==> src/rtl/csa_tree_pipe.sv <==
// -----------------------------------------------------------------------------
// csa_tree_pipe
// Pipelined carry-save reduction tree. NUM_IN operands of WIDTH bits are
// reduced to a redundant sum/carry pair by levels of 3:2 compressors, with a
// register stage after every level. An optional carry-propagate stage
// (FINAL_ADD=1) adds the pair into a binary result. All arithmetic wraps
// modulo 2^WIDTH.
//
// Ports
//   clk          clock
//   rst_n        synchronous active-low reset (clears valid, data and tags)
//   flush_i      synchronous kill of every in-flight operation
//   in_valid_i   operand set valid
//   in_ready_o   an operand set can be accepted this cycle
//   ops_i        packed operands, operand k at [k*WIDTH +: WIDTH]
//   in_tag_i     sideband tag travelling with the operation
//   out_valid_o  output valid
//   out_ready_i  downstream accepts the output
//   sum_o        redundant sum
//   carry_o      redundant carry, already weighted by 2
//   result_o     sum_o + carry_o (0 when FINAL_ADD=0)
//   out_tag_o    tag of the operation on the outputs
// -----------------------------------------------------------------------------
module csa_tree_pipe #(
   parameter int NUM_IN    = 6,
   parameter int WIDTH     = 32,
   parameter int TAG_W     = 4,
   parameter int FINAL_ADD = 1
) (
   input  logic                    clk,
   input  logic                    rst_n,
   input  logic                    flush_i,
   input  logic                    in_valid_i,
   output logic                    in_ready_o,
   input  logic [NUM_IN*WIDTH-1:0] ops_i,
   input  logic [TAG_W-1:0]        in_tag_i,
   output logic                    out_valid_o,
   input  logic                    out_ready_i,
   output logic [WIDTH-1:0]        sum_o,
   output logic [WIDTH-1:0]        carry_o,
   output logic [WIDTH-1:0]        result_o,
   output logic [TAG_W-1:0]        out_tag_o
);

   localparam int MAXN = 8;

   // Operand count after one level: each triple becomes two, leftovers pass.
   function automatic int next_count(input int n);
      return 2 * (n / 3) + (n % 3);
   endfunction

   // Operand count entering level lvl.
   function automatic int count_at(input int lvl);
      int n;
      n = NUM_IN;
      for (int i = 0; i < lvl; i++) n = next_count(n);
      return n;
   endfunction

   // Number of compressor levels needed to reach two operands.
   function automatic int num_levels(input int n0);
      int n;
      int l;
      n = n0;
      l = 0;
      for (int i = 0; i < MAXN; i++) begin
         if (n > 2) begin
            n = next_count(n);
            l = l + 1;
         end else begin
            n = n;
         end
      end
      return l;
   endfunction

   localparam int L = num_levels(NUM_IN);
   localparam int S = L + FINAL_ADD;

   if (NUM_IN < 3 || NUM_IN > 8) begin : g_bad_num_in
      $error("csa_tree_pipe: NUM_IN must be within 3..8");
   end
   if (FINAL_ADD != 0 && FINAL_ADD != 1) begin : g_bad_final_add
      $error("csa_tree_pipe: FINAL_ADD must be 0 or 1");
   end
   if (WIDTH < 2) begin : g_bad_width
      $error("csa_tree_pipe: WIDTH must be at least 2");
   end

   // One level of 3:2 compression over the n live operands of v. Triples
   // from the lowest index produce (sum, weighted carry) pairs; the n mod 3
   // leftovers are appended after them. Unused slots are zero.
   function automatic logic [MAXN*WIDTH-1:0] compress(input logic [MAXN*WIDTH-1:0] v,
                                                      input int n);
      logic [MAXN*WIDTH-1:0] r;
      logic [WIDTH-1:0]      a;
      logic [WIDTH-1:0]      b;
      logic [WIDTH-1:0]      c;
      logic [WIDTH-1:0]      mj;
      int                    t3;
      r  = '0;
      t3 = n / 3;
      for (int t = 0; t < MAXN / 3; t++) begin
         if (t < t3) begin
            a  = v[(3*t)*WIDTH   +: WIDTH];
            b  = v[(3*t+1)*WIDTH +: WIDTH];
            c  = v[(3*t+2)*WIDTH +: WIDTH];
            mj = (a & b) | (a & c) | (b & c);
            r[(2*t)*WIDTH   +: WIDTH] = a ^ b ^ c;
            r[(2*t+1)*WIDTH +: WIDTH] = {mj[WIDTH-2:0], 1'b0};
         end else begin
            r = r;
         end
      end
      for (int p = 0; p < 2; p++) begin
         if (p < n % 3) begin
            r[(2*t3+p)*WIDTH +: WIDTH] = v[(3*t3+p)*WIDTH +: WIDTH];
         end else begin
            r = r;
         end
      end
      return r;
   endfunction

   // Operand idx of a packed level vector.
   function automatic logic [WIDTH-1:0] pick(input logic [MAXN*WIDTH-1:0] v, input int idx);
      return v[idx*WIDTH +: WIDTH];
   endfunction

   logic [MAXN*WIDTH-1:0]   ops_pad_s;
   logic [MAXN*WIDTH-1:0]   lvl_in_s [L];
   logic [MAXN*WIDTH-1:0]   lvl_r    [L];
   logic [S-1:0]            valid_r;
   logic [S-1:0][TAG_W-1:0] tag_r;
   logic [S-1:0]            src_valid_s;
   logic [S-1:0][TAG_W-1:0] src_tag_s;
   logic [S-1:0]            move_s;
   logic [S-1:0]            move_mask_s;
   logic [S-1:0]            load_s;

   // Zero-extend the input operands to the fixed-size level vector.
   always_comb begin
      ops_pad_s = '0;
      ops_pad_s[NUM_IN*WIDTH-1:0] = ops_i;
   end

   // Source of each stage: the input port for stage 0, else the stage before.
   always_comb begin
      src_valid_s    = '0;
      src_tag_s      = '0;
      src_valid_s[0] = in_valid_i;
      src_tag_s[0]   = in_tag_i;
      for (int i = 1; i < S; i++) begin
         src_valid_s[i] = valid_r[i-1];
         src_tag_s[i]   = tag_r[i-1];
      end
   end

   // Stage i moves when out_ready_i is high or some stage at or after i is
   // empty; this is the chained advance rule unrolled so there is no
   // combinational loop through the move vector.
   always_comb begin
      move_s      = '0;
      move_mask_s = '0;
      for (int i = 0; i < S; i++) begin
         for (int k = 0; k < S; k++) begin
            if (k >= i) move_mask_s[k] = 1'b1;
            else        move_mask_s[k] = 1'b0;
         end
         move_s[i] = out_ready_i | ((valid_r & move_mask_s) != move_mask_s);
      end
   end

   // Data and tags only load for a real operation, so idle stages hold and
   // nothing from an empty stage ever reaches a valid one.
   assign load_s     = move_s & src_valid_s & {S{~flush_i}};
   assign in_ready_o = move_s[0];

   for (genvar j = 0; j < L; j++) begin : g_lvl
      if (j == 0) begin : g_first
         assign lvl_in_s[j] = compress(ops_pad_s, NUM_IN);
      end else begin : g_rest
         assign lvl_in_s[j] = compress(lvl_r[j-1], count_at(j));
      end
   end

   // Valid bits: reset and flush empty the pipe, otherwise moving stages
   // take their source's valid and stalled stages hold.
   always_ff @(posedge clk) begin
      if (!rst_n) begin
         valid_r <= '0;
      end else if (flush_i) begin
         valid_r <= '0;
      end else begin
         valid_r <= (move_s & src_valid_s) | (~move_s & valid_r);
      end
   end

   // Tag pipeline, advancing with the data.
   always_ff @(posedge clk) begin
      if (!rst_n) begin
         tag_r <= '0;
      end else begin
         for (int i = 0; i < S; i++) begin
            if (load_s[i]) tag_r[i] <= src_tag_s[i];
            else           tag_r[i] <= tag_r[i];
         end
      end
   end

   // Compressor level registers.
   always_ff @(posedge clk) begin
      if (!rst_n) begin
         for (int j = 0; j < L; j++) lvl_r[j] <= '0;
      end else begin
         for (int j = 0; j < L; j++) begin
            if (load_s[j]) lvl_r[j] <= lvl_in_s[j];
            else           lvl_r[j] <= lvl_r[j];
         end
      end
   end

   if (FINAL_ADD != 0) begin : g_final
      logic [WIDTH-1:0] fsum_r;
      logic [WIDTH-1:0] fcar_r;
      logic [WIDTH-1:0] fres_r;
      logic [WIDTH-1:0] pair_sum_s;
      logic [WIDTH-1:0] pair_car_s;

      assign pair_sum_s = pick(lvl_r[L-1], 0);
      assign pair_car_s = pick(lvl_r[L-1], 1);

      // Carry-propagate stage: keeps the redundant pair alongside the sum.
      always_ff @(posedge clk) begin
         if (!rst_n) begin
            fsum_r <= '0;
            fcar_r <= '0;
            fres_r <= '0;
         end else if (load_s[S-1]) begin
            fsum_r <= pair_sum_s;
            fcar_r <= pair_car_s;
            fres_r <= pair_sum_s + pair_car_s;
         end else begin
            fsum_r <= fsum_r;
            fcar_r <= fcar_r;
            fres_r <= fres_r;
         end
      end

      assign sum_o    = fsum_r;
      assign carry_o  = fcar_r;
      assign result_o = fres_r;
   end else begin : g_direct
      assign sum_o    = pick(lvl_r[L-1], 0);
      assign carry_o  = pick(lvl_r[L-1], 1);
      assign result_o = '0;
   end

   assign out_valid_o = valid_r[S-1];
   assign out_tag_o   = tag_r[S-1];

endmodule

==> config.mk <==
export PLATFORM = asap7
export DESIGN_NAME = csa_tree_pipe
export DESIGN_NICKNAME = d
export VERILOG_FILES = /design/src/rtl/csa_tree_pipe.sv
export SDC_FILE = /design/constraint.sdc
export NUM_CORES = 1
export LEC_CHECK = 0
export BUFFER_PORTS_ARGS = -buffer_cell BUFx2_ASAP7_75t_R
export CAP_MARGIN = 20
export CORE_MARGIN = 1.2
export CORE_UTILIZATION = 63
export CORNER = BC
export CTS_CLUSTER_DIAMETER = 10
export DETAILED_ROUTE_END_ITERATION = 12
export PLACE_DENSITY = 0.91
export SYNTH_ARGS = -nofsm -noshare
export SYNTH_HDL_FRONTEND = slang
export SYNTH_SLANG_ARGS = --single-unit
==> constraint.sdc <==
# times in ps, capacitances in fF
create_clock -name clk -period 597 [get_ports clk]
set_input_delay 59.7 -clock clk [delete_from_list [all_inputs] [get_ports clk]]
set_output_delay 59.7 -clock clk [all_outputs]
set_load 0.5 [all_outputs]
==> results of run 1 <==
[kinds of logic (layout without fill, tap and decap cells)]
logic type | Yosys count | in the layout
AOI/OAI and AO/OA | 506 | 506
DFF | 394 | 394
xor gates and xnor gates | 73 | 73
buffers and inverters | 639 | 805
and+or+nand+nor | 495 | 495
other | 1 | 2
adders and majority gates | 140 | 140
[flip-flops by register name (all words and copies together), names as in the netlist]
register	cells
carry_o	30
lvl_r	282
out_tag_o	4
result_o	30
src_tag_s	12
sum_o	32
valid_r	4
[layer usage]
layer  up-vias  part of all wire [%]
M4         200                    12
M5           4                   3.9
M2       10300                    38
M3        1388                    45
M7           -                  0.11
M1        7222                     -
M6           2                 0.036
[worst max-delay path, stage by stage, from the launching register on]
cell and delay, ps:
DFFHQNx1_ASAP7_75t_R 41, OR2x2_ASAP7_75t_R 40, OR3x1_ASAP7_75t_R 37, OR2x2_ASAP7_75t_R 27
AND3x4_ASAP7_75t_R 36, BUFx6f_ASAP7_75t_R 50, NAND2x1_ASAP7_75t_R 30, OA211x2_ASAP7_75t_R 24
[stage by stage]
stage	setup slack (ps)	util (%)	hold slack [ps]	area, um^2	power, W
CTS	243	68.8	5.94	315	0.00209
detailed placement	210	66.8	38.7	305	0.00136
global placement	209	66.8	37.8	305	0.00136
global route	199	68.8	7.01	315	0.00213
floorplan	327	-	36.6	291	0.00130
finish	188	68.8	8.07	315	0.00209
[cell usage after synthesis]
master and n:
AO31x2_ASAP7_75t_R 1, OAI21x1_ASAP7_75t_R 11, OA211x2_ASAP7_75t_R 381, BUFx6f_ASAP7_75t_R 1
AND2x2_ASAP7_75t_R 16, BUFx4f_ASAP7_75t_R 1, AO21x1_ASAP7_75t_R 36, NAND2x1_ASAP7_75t_R 368
OR4x1_ASAP7_75t_R 13, AO22x1_ASAP7_75t_R 1, AO221x1_ASAP7_75t_R 8, XOR2x2_ASAP7_75t_R 29
OA31x2_ASAP7_75t_R 2, AND5x1_ASAP7_75t_R 3, AO211x2_ASAP7_75t_R 5, AOI21x1_ASAP7_75t_R 10
OA22x2_ASAP7_75t_R 4, BUFx2_ASAP7_75t_R 152, OA21x2_ASAP7_75t_R 35, AND4x1_ASAP7_75t_R 6
AND4x2_ASAP7_75t_R 1, NOR3x1_ASAP7_75t_R 2, OR2x2_ASAP7_75t_R 37, NAND3x1_ASAP7_75t_R 2
AOI211x1_ASAP7_75t_R 5, AND3x1_ASAP7_75t_R 19, OR5x1_ASAP7_75t_R 4, AOI22x1_ASAP7_75t_R 3
XNOR2x2_ASAP7_75t_R 39, FAx1_ASAP7_75t_R 123, DFFHQNx1_ASAP7_75t_R 394, MAJx2_ASAP7_75t_R 17
BUFx3_ASAP7_75t_R 23, NOR2x1_ASAP7_75t_R 12, OAI22x1_ASAP7_75t_R 3, XNOR2x1_ASAP7_75t_R 5
INVx1_ASAP7_75t_R 462, OA222x2_ASAP7_75t_R 1, TIELOx1_ASAP7_75t_R 1, OR3x1_ASAP7_75t_R 12
[how the worst max path moves through the flow]
stage,end,slack [ps],cells after the start
2_1_floorplan,result_o[26],327,9
3_3_place_gp,lvl_r[0][41],209,8
3_5_place_dp,lvl_r[0][41],210,8
4_1_cts,lvl_r[0][41],243,7
5_1_grt,lvl_r[0][8],199,7
6_report,lvl_r[0][41],188,7
[final cells by class]
type / count / area (um^2)
clock inverter: 7 / 0.889
clock buffer: 29 / 8.38
multi-input combinational: 1214 / 143
fill: 2103 / 143
sequential: 394 / 115
timing repair buffer: 307 / 22.7
tie: 2 / 0.0875
tap: 158 / 4.61
inverter: 462 / 20.2
[where the power goes]
group	switching (W)	total (W)	internal, W
Combinational	0.000144	0.000272	0.000129
Sequential	0.0000187	0.00106	0.00104
Clock	0.000353	0.000760	0.000407
==> insert_results.sql, run 1 <==
INSERT INTO impl_metrics (metric_group, metric, value, unit) VALUES
('final_layout', 'layout_commonest_cell', 'INVx1_ASAP7_75t_R', ''),
('routing', 'number_of_iterations_in_the_first_detailed_routing_pass', '5', ''),
('synth', 'yosysSeqAreaShare', '39.5', '%'),
('sta', 'max_freq', '2.44', 'GHz'),
('power_and_ir_drop', 'power-per-cell-area', '6650', 'nW/um^2'),
('final_layout', 'layout-area-overhead-vs-synth', '8.09', '%'),
('synth', 'synth_comb_area_leader', 'compound AO/OA/AOI/OAI gates', ''),
('setup_path', 'data_required_critical_path', '656', 'ps'),
('clocking', 'post_cts_setup_buffer_count', '0', ''),
('final_layout', 'design.final.nets', '2725', ''),
('routing', 'routedLengthm2', '2150', 'um'),
('floorplan', 'die_width', '23.9', 'um'),
('clocking', 'cts.path.max_buffers', '3', ''),
('final_layout', 'drive_gt1_share', '37.8', '%'),
('sta', 'finalMaxSlewViolations', '0', ''),
('clocking', 'cts_num_sinks', '394', ''),
('grt', 'm3_usage', '21.4', '%'),
('hold_path', 'hold_path.class', 'in -> reg', ''),
('synth', 'synth.yosys.warnings', '1', ''),
('power_and_ir_drop', 'p_leak', '216', 'nW'),
('grt', 'first_global_vias', '17300', ''),
('setup_path', 'crit_type', 'reg -> reg', ''),
('clocking', 'cts_root_buffer', 'BUFx8_ASAP7_75t_R', ''),
('routing', 'antenna_violating_nets_left', '0', ''),
('floorplan', 'die_height', '23.9', 'um'),
('power_and_ir_drop', 'worst_ir_drop_vdd', '4.39', 'mV'),
('sta', 'setup_total_negative_slack', '0', 'ps'),
('hold_path', 'worst_hold_startpoint', 'in_valid_i', ''),
('sta', 'hold_viol', '0', ''),
('run', 'maxCapViolCount', '0', ''),
('setup_path', 'arrival', '468', 'ps'),
('setup_path', 'critical_path.reg2reg.startpoint', 'valid_r[3]', ''),
('sta', 'setup_repair_after_global_routing_missed_its_margin', 'false', ''),
('setup_path', 'critPathMaxFanout', '127', ''),
('clocking', 'clkLatencyLatePin', '70', 'ps'),
('sta', 'tightestPinTransition', '276', 'ps'),
('grt', 'globalRoutem2Util', '29.8', '%'),
('routing', 'remaining_drc_errors', '0', ''),
('routing', 'routed-wl-m4', '682', 'um'),
('clocking', 'post_cts_resize_count', '0', ''),
('routing', 'vias', '19200', ''),
('synth', 'synthesis.instances', '2248', ''),
('placed_design', 'detailed_place_hpwl', '4310', 'um'),
('grt', 'maximum_number_of_pins_on_one_net_before_global_route_repair', '181', ''),
('setup_path', 'timing.reg2reg.worst_path_depth', '7', ''),
('hold_path', 'worst_hold_path.num_cells', '3', ''),
('setup_path', 'worst_r2r_endpoint', 'lvl_r[0][41]', ''),
('setup_path', 'critical_path_startpoint', 'valid_r[3]', ''),
('setup_path', 'element_type_at_the_critical_path_end', 'flop', ''),
('routing', 'wl_m3', '2540', 'um'),
('sta', 'skew', '8.77', 'ps'),
('grt', 'grt_pass1_wl', '8780', 'um'),
('clocking', 'postCtsHoldBufs', '0', ''),
('synth', 'share_of_the_synthesized_netlist_area_taken_by_xor_and_xnor_gates', '4.05', '%'),
('synth', 'synth_area', '291', 'um^2'),
('floorplan', 'initial_core_utilization', '63.6', '%'),
('placed_design', 'dp.cells', '2537', ''),
('synth', 'ffs_latches_synth', '394', ''),
('routing', 'wl_per_cell', '2.18', 'um'),
('placed_design', 'gp_congestion', '0.672', ''),
('clocking', 'cts.reportedPaths.clkPinSlew', '17', 'ps'),
('final_layout', 'antennaDiodeCount', '0', ''),
('grt', 'grtUsagem4', '2.72', '%'),
('grt', 'globalRouteTotalUtil', '11.5', '%'),
('synth', 'synthDominantAreaCellType', 'DFFHQNx1_ASAP7_75t_R', ''),
('sta', 'finalCritPeriodShare', '68.5', '%'),
('floorplan', 'pin_count', '303', ''),
('outcome', 'status', 'finished, final reports clean', ''),
('setup_path', 'worst_setup_path_start_kind', 'flop', ''),
('floorplan', 'placeableCoreArea', '457', 'um^2'),
('clocking', 'cts_buffers', '20', '');
Note: power is estimated with default switching activity, not from simulation.
==> inputs of run 2 (changes only) <==
--- a/config.mk
+++ b/config.mk
@@ -5,14 +5,15 @@
 export SDC_FILE = /design/constraint.sdc
 export NUM_CORES = 1
 export LEC_CHECK = 0
+export ABC_AREA = 1
 export BUFFER_PORTS_ARGS = -buffer_cell BUFx2_ASAP7_75t_R
 export CAP_MARGIN = 20
 export CORE_MARGIN = 1.2
-export CORE_UTILIZATION = 63
+export CORE_UTILIZATION = 58
 export CORNER = BC
 export CTS_CLUSTER_DIAMETER = 10
 export DETAILED_ROUTE_END_ITERATION = 12
-export PLACE_DENSITY = 0.91
+export PLACE_DENSITY = 0.86
 export SYNTH_ARGS = -nofsm -noshare
 export SYNTH_HDL_FRONTEND = slang
 export SYNTH_SLANG_ARGS = --single-unit
==> constraint.sdc (replaced) <==
# times in ps, capacitances in fF
create_clock -name clk -period 380 [get_ports clk]
set_input_delay 38 -clock clk [delete_from_list [all_inputs] [get_ports clk]]
set_output_delay 38 -clock clk [all_outputs]
set_load 0.5 [all_outputs]
==> run 2 against run 1 <==
  * Critical path depth unchanged
  * Power increased by 51%
  * Synthesized area decreased by 5.1%
  * First-iteration DRC count decreased by 45%
  * Combinational power increased by 22%
  * Worst setup slack got worse by 100 ps
  * Worst hold slack got worse by 7.7 ps
  * Non-clock buffer count increased by 92
==> insert_results.sql, run 2 <==
INSERT INTO impl_metrics (metric_group, metric, value, unit) VALUES
('sta', 'final_setup_violation_count', '0', ''),
('setup_path', 'worst_setup_path_start_kind', 'flop', ''),
('floorplan', 'rows', '80', ''),
('grt', 'grt_pass1_wl', '8730', 'um'),
('synth', 'synth.yosys.warnings', '1', ''),
('sta', 'period_needed', '294', 'ps'),
('routing', 'routedLengthm2', '2060', 'um'),
('floorplan', 'die_height', '24.2', 'um'),
('clocking', 'cts.reportedPaths.clkPinSlew', '18', 'ps'),
('setup_path', 'arrival', '359', 'ps'),
('final_layout', 'drive_gt1_share', '29.5', '%'),
('synth', 'synth_area_per_cell', '0.129', 'um^2'),
('floorplan', 'initial_core_utilization', '58.8', '%'),
('final_layout', 'design.final.nets', '2787', ''),
('routing', 'wl_per_cell', '2.12', 'um'),
('routing', 'antenna_violating_nets_left', '0', ''),
('synth', 'yosysSeqAreaShare', '41.6', '%'),
('power_and_ir_drop', 'total_power', '0.00316', 'W'),
('floorplan', 'placeableCoreArea', '470', 'um^2'),
('synth', 'synth_top_cell_area_share', '41.6', '%'),
('synth', 'ys_dominant_reg_cell', 'DFFHQNx1_ASAP7_75t_R', ''),
('synth', 'fraction_of_registers_with_async_set_reset', '0', '%'),
('synth', 'synth_area', '276', 'um^2'),
('clocking', 'cts_buffers', '20', ''),
('final_layout', 'commonest_cells_after_routing_fill_and_taps_aside', 'INVx1_ASAP7_75t_R, DFFHQNx1_ASAP7_75t_R, BUFx2_ASAP7_75t_R', ''),
('placed_design', 'detailed_place_hpwl', '4410', 'um'),
('power_and_ir_drop', 'power-per-cell-area', '10100', 'nW/um^2'),
('sta', 'max-slew-margin-rel', '34.2', '%'),
('sta', 'setup_repair_after_global_routing_missed_its_margin', 'false', ''),
('sta', 'max_freq', '3.40', 'GHz'),
('clocking', 'post_cts_resize_count', '0', ''),
('setup_path', 'critical_path_startpoint', 'valid_r[3]', ''),
('routing', 'vias', '18200', ''),
('grt', 'first_global_vias', '17100', ''),
('final_layout', 'layout-area-overhead-vs-synth', '12.8', '%'),
('grt', 'globalRouteTotalUtil', '11.3', '%'),
('routing', 'route.final.wire_length', '5590', 'um'),
('final_layout', 'antennaDiodeCount', '0', ''),
('clocking', 'clkLatencyLatePin', '70', 'ps'),
('routing', 'routed-wl-m4', '662', 'um'),
('sta', 'setup_total_negative_slack', '0', 'ps'),
('sta', 'finalCritPeriodShare', '77.4', '%'),
('synth', 'synthMostInstantiatedCell', 'INVx1_ASAP7_75t_R', ''),
('floorplan', 'die_width', '24.2', 'um'),
('clocking', 'cts.path.max_buffers', '3', ''),
('power_and_ir_drop', 'p_leak', '199', 'nW'),
('synth', 'synthDominantAreaCellType', 'DFFHQNx1_ASAP7_75t_R', ''),
('floorplan', 'die-area', '587', 'um^2'),
('clocking', 'cts_tree', 'done', ''),
('grt', 'maximum_number_of_pins_on_one_net_before_global_route_repair', '103', ''),
('setup_path', 'element_type_at_the_critical_path_end', 'flop', ''),
('clocking', 'cts_num_sinks', '394', ''),
('clocking', 'cts.htree.levels', '1', ''),
('sta', 'finalMaxSlewViolations', '0', ''),
('setup_path', 'critPathMaxFanout', '102', ''),
('sta', 'final.hold.worst_slack', '0.411', 'ps'),
('routing', 'routed_via_density', '6.92', ''),
('outcome', 'status', 'finished, final reports clean', ''),
('grt', 'grt.overflow.total', '0', ''),
('routing', 'number_of_iterations_in_the_first_detailed_routing_pass', '4', ''),
('final_layout', 'largest-register', 'lvl_r', ''),
('final_layout', 'layout_commonest_cell', 'INVx1_ASAP7_75t_R', ''),
('synth', 'netlist_top_cells_count', 'INVx1_ASAP7_75t_R, DFFHQNx1_ASAP7_75t_R, AO22x1_ASAP7_75t_R', ''),
('run', 'maxCapViolCount', '0', ''),
('floorplan', 'pin_count', '303', ''),
('routing', 'top_layer_used', 'M5', ''),
('hold_path', 'worst_hold_startpoint', 'ops_i[113]', ''),
('setup_path', 'data_required_critical_path', '445', 'ps'),
('placed_design', 'numPortBuffers', '300', ''),
('placed_design', 'gp_congestion', '0.619', ''),
('setup_path', 'critical_path.reg2reg.startpoint', 'valid_r[3]', ''),
('synth', 'synth.top_cells.by_area', 'DFFHQNx1_ASAP7_75t_R, INVx1_ASAP7_75t_R, AO22x1_ASAP7_75t_R', ''),
('clocking', 'post_cts_setup_buffer_count', '0', ''),
('synth', 'synthDistinctLibCells', '34', ''),
('sta', 'hold_viol', '0', ''),
('setup_path', 'crit_type', 'reg -> reg', ''),
('synth', 'synthesis.instances', '2144', ''),
('sta', 'skew', '7.44', 'ps'),
('hold_path', 'hold_path.class', 'in -> reg', ''),
('synth', 'ffs_latches_synth', '394', ''),
('clocking', 'cts_root_buffer', 'BUFx8_ASAP7_75t_R', ''),
('routing', 'first_iter_violations', '525', ''),
('sta', 'tightestPinTransition', '211', 'ps'),
('final_layout', 'n_fill_cell', '2179', ''),
('final_layout', 'largest_register_ffs', '282', ''),
('routing', 'remaining_drc_errors', '0', ''),
('power_and_ir_drop', 'worst_ir_drop_vdd', '6.17', 'mV'),
('routing', 'wl_m3', '2640', 'um');
## run 2: per-layer routing
layer,up-vias,track usage (%)
M1,7028,-
M2,9861,27.1
M3,1158,22.2
M4,199,3.12
M5,0,2.84
M6,0,0
M7,-,0
## run 2: final cells by class
class / instances / area [um^2] / area share [%]
clock inverters: 5 / 0.919 / 0.295
well taps: 160 / 4.67 / 1.50
multi-input cells: 962 / 123 / 39.4
clock buffers: 31 / 8.62 / 2.77
inverters: 684 / 30.1 / 9.67
flip-flops and latches: 394 / 115 / 36.9
tie cells: 2 / 0.0875 / 0.0281
repair buffers: 399 / 29.6 / 9.49
## run 2: logic make-up (layout without fill, tap and decap cells)
logic type,Yosys count,after routing,share of synthesized area [%]
adder cells (fa/ha/maj),123,123,9.09
XOR/XNOR,69,69,4.01
AO/OA/AOI/OAI,608,608,25.9
AND/OR/NAND/NOR,162,162,5.40
other,1,2,0.0158
buffers and inverters,787,1119,14.0
flip-flops,394,394,41.6
## run 2: report_power, final
| group | leakage (nW) | switching, W | total (W) | internal (W) |
|---|---|---|---|---|
| logic | 125 | 0.000176 | 0.000332 | 0.000156 |
| clock network | 8.98 | 0.000548 | 0.00120 | 0.000649 |
| registers | 64.8 | 0.0000115 | 0.00163 | 0.00161 |
## run 2: final timing paths
check,slack (ps),cells after the start,endpoint
worst min-delay path,0.4,4,lvl_r[0][81]
worst min register to register,38,1,result_o[3]
worst max register to register,86,7,lvl_r[0][105]
worst max-delay path,86,7,lvl_r[0][105]
## run 2: critical path, cell delays in order, from the launching register on
cell                  delay [ps]
DFFHQNx1_ASAP7_75t_R          45
NOR2x2_ASAP7_75t_R            15
AND3x4_ASAP7_75t_R            22
NAND2x2_ASAP7_75t_R           11
AND3x4_ASAP7_75t_R            23
NOR2x2_ASAP7_75t_R            23
BUFx6f_ASAP7_75t_R            29
AO22x2_ASAP7_75t_R            51
## run 2: through the flow
step,instances,util [%],instance area [um^2],setup slack [ps]
after global placement,2514,62.9,296,97.2
after detailed placement,2515,62.9,296,93.8
after global routing,2637,66.3,312,84.6
after CTS,2632,66.2,311,103
final,2637,66.3,312,86.1
after floorplan,2145,-,276,171
## run 2: what timing repair did
item                                   in CTS  in global routing
hold buffers                               81                  5
endpoints found under the hold margin      56                  4
setup endpoints to repair                   0                  0
==> inputs of run 3 (changes only) <==
--- a/config.mk
+++ b/config.mk
@@ -9,11 +9,11 @@
 export BUFFER_PORTS_ARGS = -buffer_cell BUFx2_ASAP7_75t_R
 export CAP_MARGIN = 20
 export CORE_MARGIN = 1.2
-export CORE_UTILIZATION = 58
+export CORE_UTILIZATION = 53
 export CORNER = BC
 export CTS_CLUSTER_DIAMETER = 10
 export DETAILED_ROUTE_END_ITERATION = 12
-export PLACE_DENSITY = 0.86
+export PLACE_DENSITY = 0.83
 export SYNTH_ARGS = -nofsm -noshare
 export SYNTH_HDL_FRONTEND = slang
 export SYNTH_SLANG_ARGS = --single-unit
==> constraint.sdc (replaced) <==
# times in ps, capacitances in fF
create_clock -name clk -period 235 [get_ports clk]
set_input_delay 23.5 -clock clk [delete_from_list [all_inputs] [get_ports clk]]
set_output_delay 23.5 -clock clk [all_outputs]
set_load 0.5 [all_outputs]
==> run 3 against run 2 <==
  * Routed wire length increased by 19%
  * First-iteration DRC count down 2.9%
  * Die area grew 8.5%
  * Register-to-register slack worse by 78 ps
  * Clock power is 62% higher
  * Worst setup slack got worse by 78 ps
  * Critical path depth stayed put
  * Via count is 13% higher
  * Largest cell class unchanged
==> insert_results.sql, run 3 (synthesis gave the netlist of run 2 again) <==
INSERT INTO impl_metrics (metric_group, metric, value, unit) VALUES
('setup_path', 'crit_type', 'reg -> reg', ''),
('floorplan', 'placeableCoreArea', '509', 'um^2'),
('final_layout', 'layout_commonest_cell', 'BUFx2_ASAP7_75t_R', ''),
('grt', 'grt_pass1_wl', '10400', 'um'),
('routing', 'first_iter_violations', '510', ''),
('floorplan', 'rows', '83', ''),
('floorplan', 'die_height', '25.2', 'um'),
('routing', 'remaining_drc_errors', '0', ''),
('final_layout', 'commonest_cells_after_routing_fill_and_taps_aside', 'BUFx2_ASAP7_75t_R, INVx1_ASAP7_75t_R, DFFHQNx1_ASAP7_75t_R', ''),
('setup_path', 'arrival', '287', 'ps'),
('grt', 'grt.overflow.total', '0', ''),
('final_layout', 'multi_input_comb_area', '123', 'um^2'),
('final_layout', 'largest-register', 'lvl_r', ''),
('placed_design', 'numPortBuffers', '300', ''),
('final_layout', 'drive_gt1_share', '38.5', '%'),
('outcome', 'status', 'finished, final reports clean', ''),
('clocking', 'cts_num_sinks', '394', ''),
('power_and_ir_drop', 'power-per-cell-area', '15800', 'nW/um^2'),
('setup_path', 'critical-path-slowest-cell', 'DFFHQNx1_ASAP7_75t_R', ''),
('clocking', 'cts.path.max_buffers', '3', ''),
('clocking', 'cts_buffers', '21', ''),
('routing', 'antenna_violating_nets_left', '0', ''),
('sta', 'tightestPinTransition', '139', 'ps'),
('clocking', 'cts_root_buffer', 'BUFx8_ASAP7_75t_R', ''),
('routing', 'vias', '20600', ''),
('clocking', 'clkLatencyLatePin', '69', 'ps'),
('final_layout', 'n_fill_cell', '2250', ''),
('floorplan', 'die-area', '637', 'um^2'),
('placed_design', 'gp_congestion', '0.634', ''),
('setup_path', 'cp_slowest_stage_delay', '46', 'ps'),
('sta', 'setup_repair_after_global_routing_missed_its_margin', 'false', ''),
('grt', 'maximum_number_of_pins_on_one_net_before_global_route_repair', '74', ''),
('power_and_ir_drop', 'worst_ir_drop_vdd', '7.83', 'mV'),
('sta', 'setup_total_negative_slack', '0', 'ps'),
('floorplan', 'initial_core_utilization', '54.2', '%'),
('clocking', 'cts.reportedPaths.clkPinSlew', '15', 'ps'),
('sta', 'final_setup_violation_count', '0', ''),
('clocking', 'post_cts_setup_buffer_count', '0', ''),
('final_layout', 'design.final.nets', '3151', ''),
('sta', 'max-slew-margin-rel', '56.4', '%'),
('floorplan', 'die_width', '25.2', 'um'),
('placed_design', 'dp.cells', '2543', ''),
('sta', 'finalMaxSlewViolations', '0', ''),
('hold_path', 'hold_path.class', 'in -> reg', ''),
('routing', 'routed_via_density', '6.85', ''),
('floorplan', 'pin_count', '303', ''),
('final_layout', 'layout-area-overhead-vs-synth', '22.7', '%'),
('final_layout', 'flip_flop_and_latch_area', '115', 'um^2'),
('sta', 'hold_viol', '0', ''),
('sta', 'period_needed', '227', 'ps'),
('grt', 'first_global_vias', '19800', ''),
('setup_path', 'data_required_critical_path', '295', 'ps'),
('final_layout', 'antennaDiodeCount', '0', ''),
('setup_path', 'critPathMaxFanout', '58', ''),
('setup_path', 'critical_path.cell_chain', 'NOR2x2 > AND3x4 > NAND2x2 > AND3x2 > BUFx3 > AO22x1 > BUFx2', ''),
('sta', 'max_freq', '4.40', 'GHz'),
('routing', 'number_of_iterations_in_the_first_detailed_routing_pass', '4', ''),
('sta', 'finalCritPeriodShare', '96.7', '%'),
('setup_path', 'worst_setup_path_start_kind', 'flop', ''),
('routing', 'wl_per_cell', '2.22', 'um'),
('run', 'maxCapViolCount', '0', ''),
('clocking', 'cts.htree.levels', '1', ''),
('sta', 'skew', '6.57', 'ps'),
('final_layout', 'finalNonFillerCells', '3007', ''),
('final_layout', 'largest_register_ffs', '282', ''),
('clocking', 'cts_tree', 'done', ''),
('sta', 'final.hold.worst_slack', '3.41', 'ps'),
('grt', 'globalRouteTotalUtil', '12.4', '%'),
('placed_design', 'detailed_place_hpwl', '4580', 'um'),
('power_and_ir_drop', 'p_leak', '218', 'nW'),
('routing', 'route.final.wire_length', '6670', 'um'),
('setup_path', 'element_type_at_the_critical_path_end', 'flop', '');
==> run 3: area by class of cell <==
cell class | instances | area share, %
Sequential cell | 394 | 33.9
Clock buffer | 32 | 2.50
Timing Repair Buffer | 762 | 16.8
Tie cell | 2 | 0.0258
Multi-Input combinational cell | 962 | 36.2
Inverter | 684 | 8.89
Clock inverter | 5 | 0.228
Tap cell | 166 | 1.43
==> run 3: where the power goes <==
part | switching (W) | internal (W)
Combinational | 0.000360 | 0.000411
Clock | 0.000907 | 0.00103
Sequential | 0.0000197 | 0.00261
Total | 0.00129 | 0.00405
==> run 3: worst max-delay path: cells and delay by family, from the launching register on <==
kind                   cells  cell delay (ps)
AO/OA/AOI/OAI              1               31
buffers and inverters      2               50
flip-flops                 1               46
AND/OR/NAND/NOR            4               75
==> run 3: metal layers <==
layer  routed length (um)  vias to the layer above  part of all wire [%]  track usage [%]
M1                      -                     7758                     -                -
M2                   2290                    11000                    34             28.2
M3                   3300                     1581                    49             25.9
M4                    747                      256                    11             2.51
M5                    326                        2                   4.9             3.93
M6                      0                        0                     0                0
M7                      0                        -                     0                0
==> run 3: path summary, 6_finish.rpt <==
check,start,slack [ps],cells after the start,endpoint
max,valid_r[3],8,7,lvl_r[0][19]
min,out_ready_i,3,5,valid_r[3]
max reg2reg,valid_r[3],8,7,lvl_r[0][19]
min reg2reg,result_o[3],38,1,result_o[3]
==> run 3: stage by stage <==
step | worst slack, ps | area (um^2) | utilization [%] | total power (W)
final | 7.83 | 339 | 66.5 | 0.00534
after global routing | 4.02 | 339 | 66.5 | 0.00544
after CTS | 14.8 | 339 | 66.5 | 0.00531
after detailed placement | 14.8 | 299 | 58.6 | 0.00321
after global placement | 18.0 | 299 | 58.6 | 0.00320
after floorplan | 25.5 | 276 | - | 0.00307
==> run 3: timing repair <==
item / CTS / global route
endpoints found under the hold margin: 150 / 2
gates resized for setup: 0 / 0
hold buffers: 425 / 2
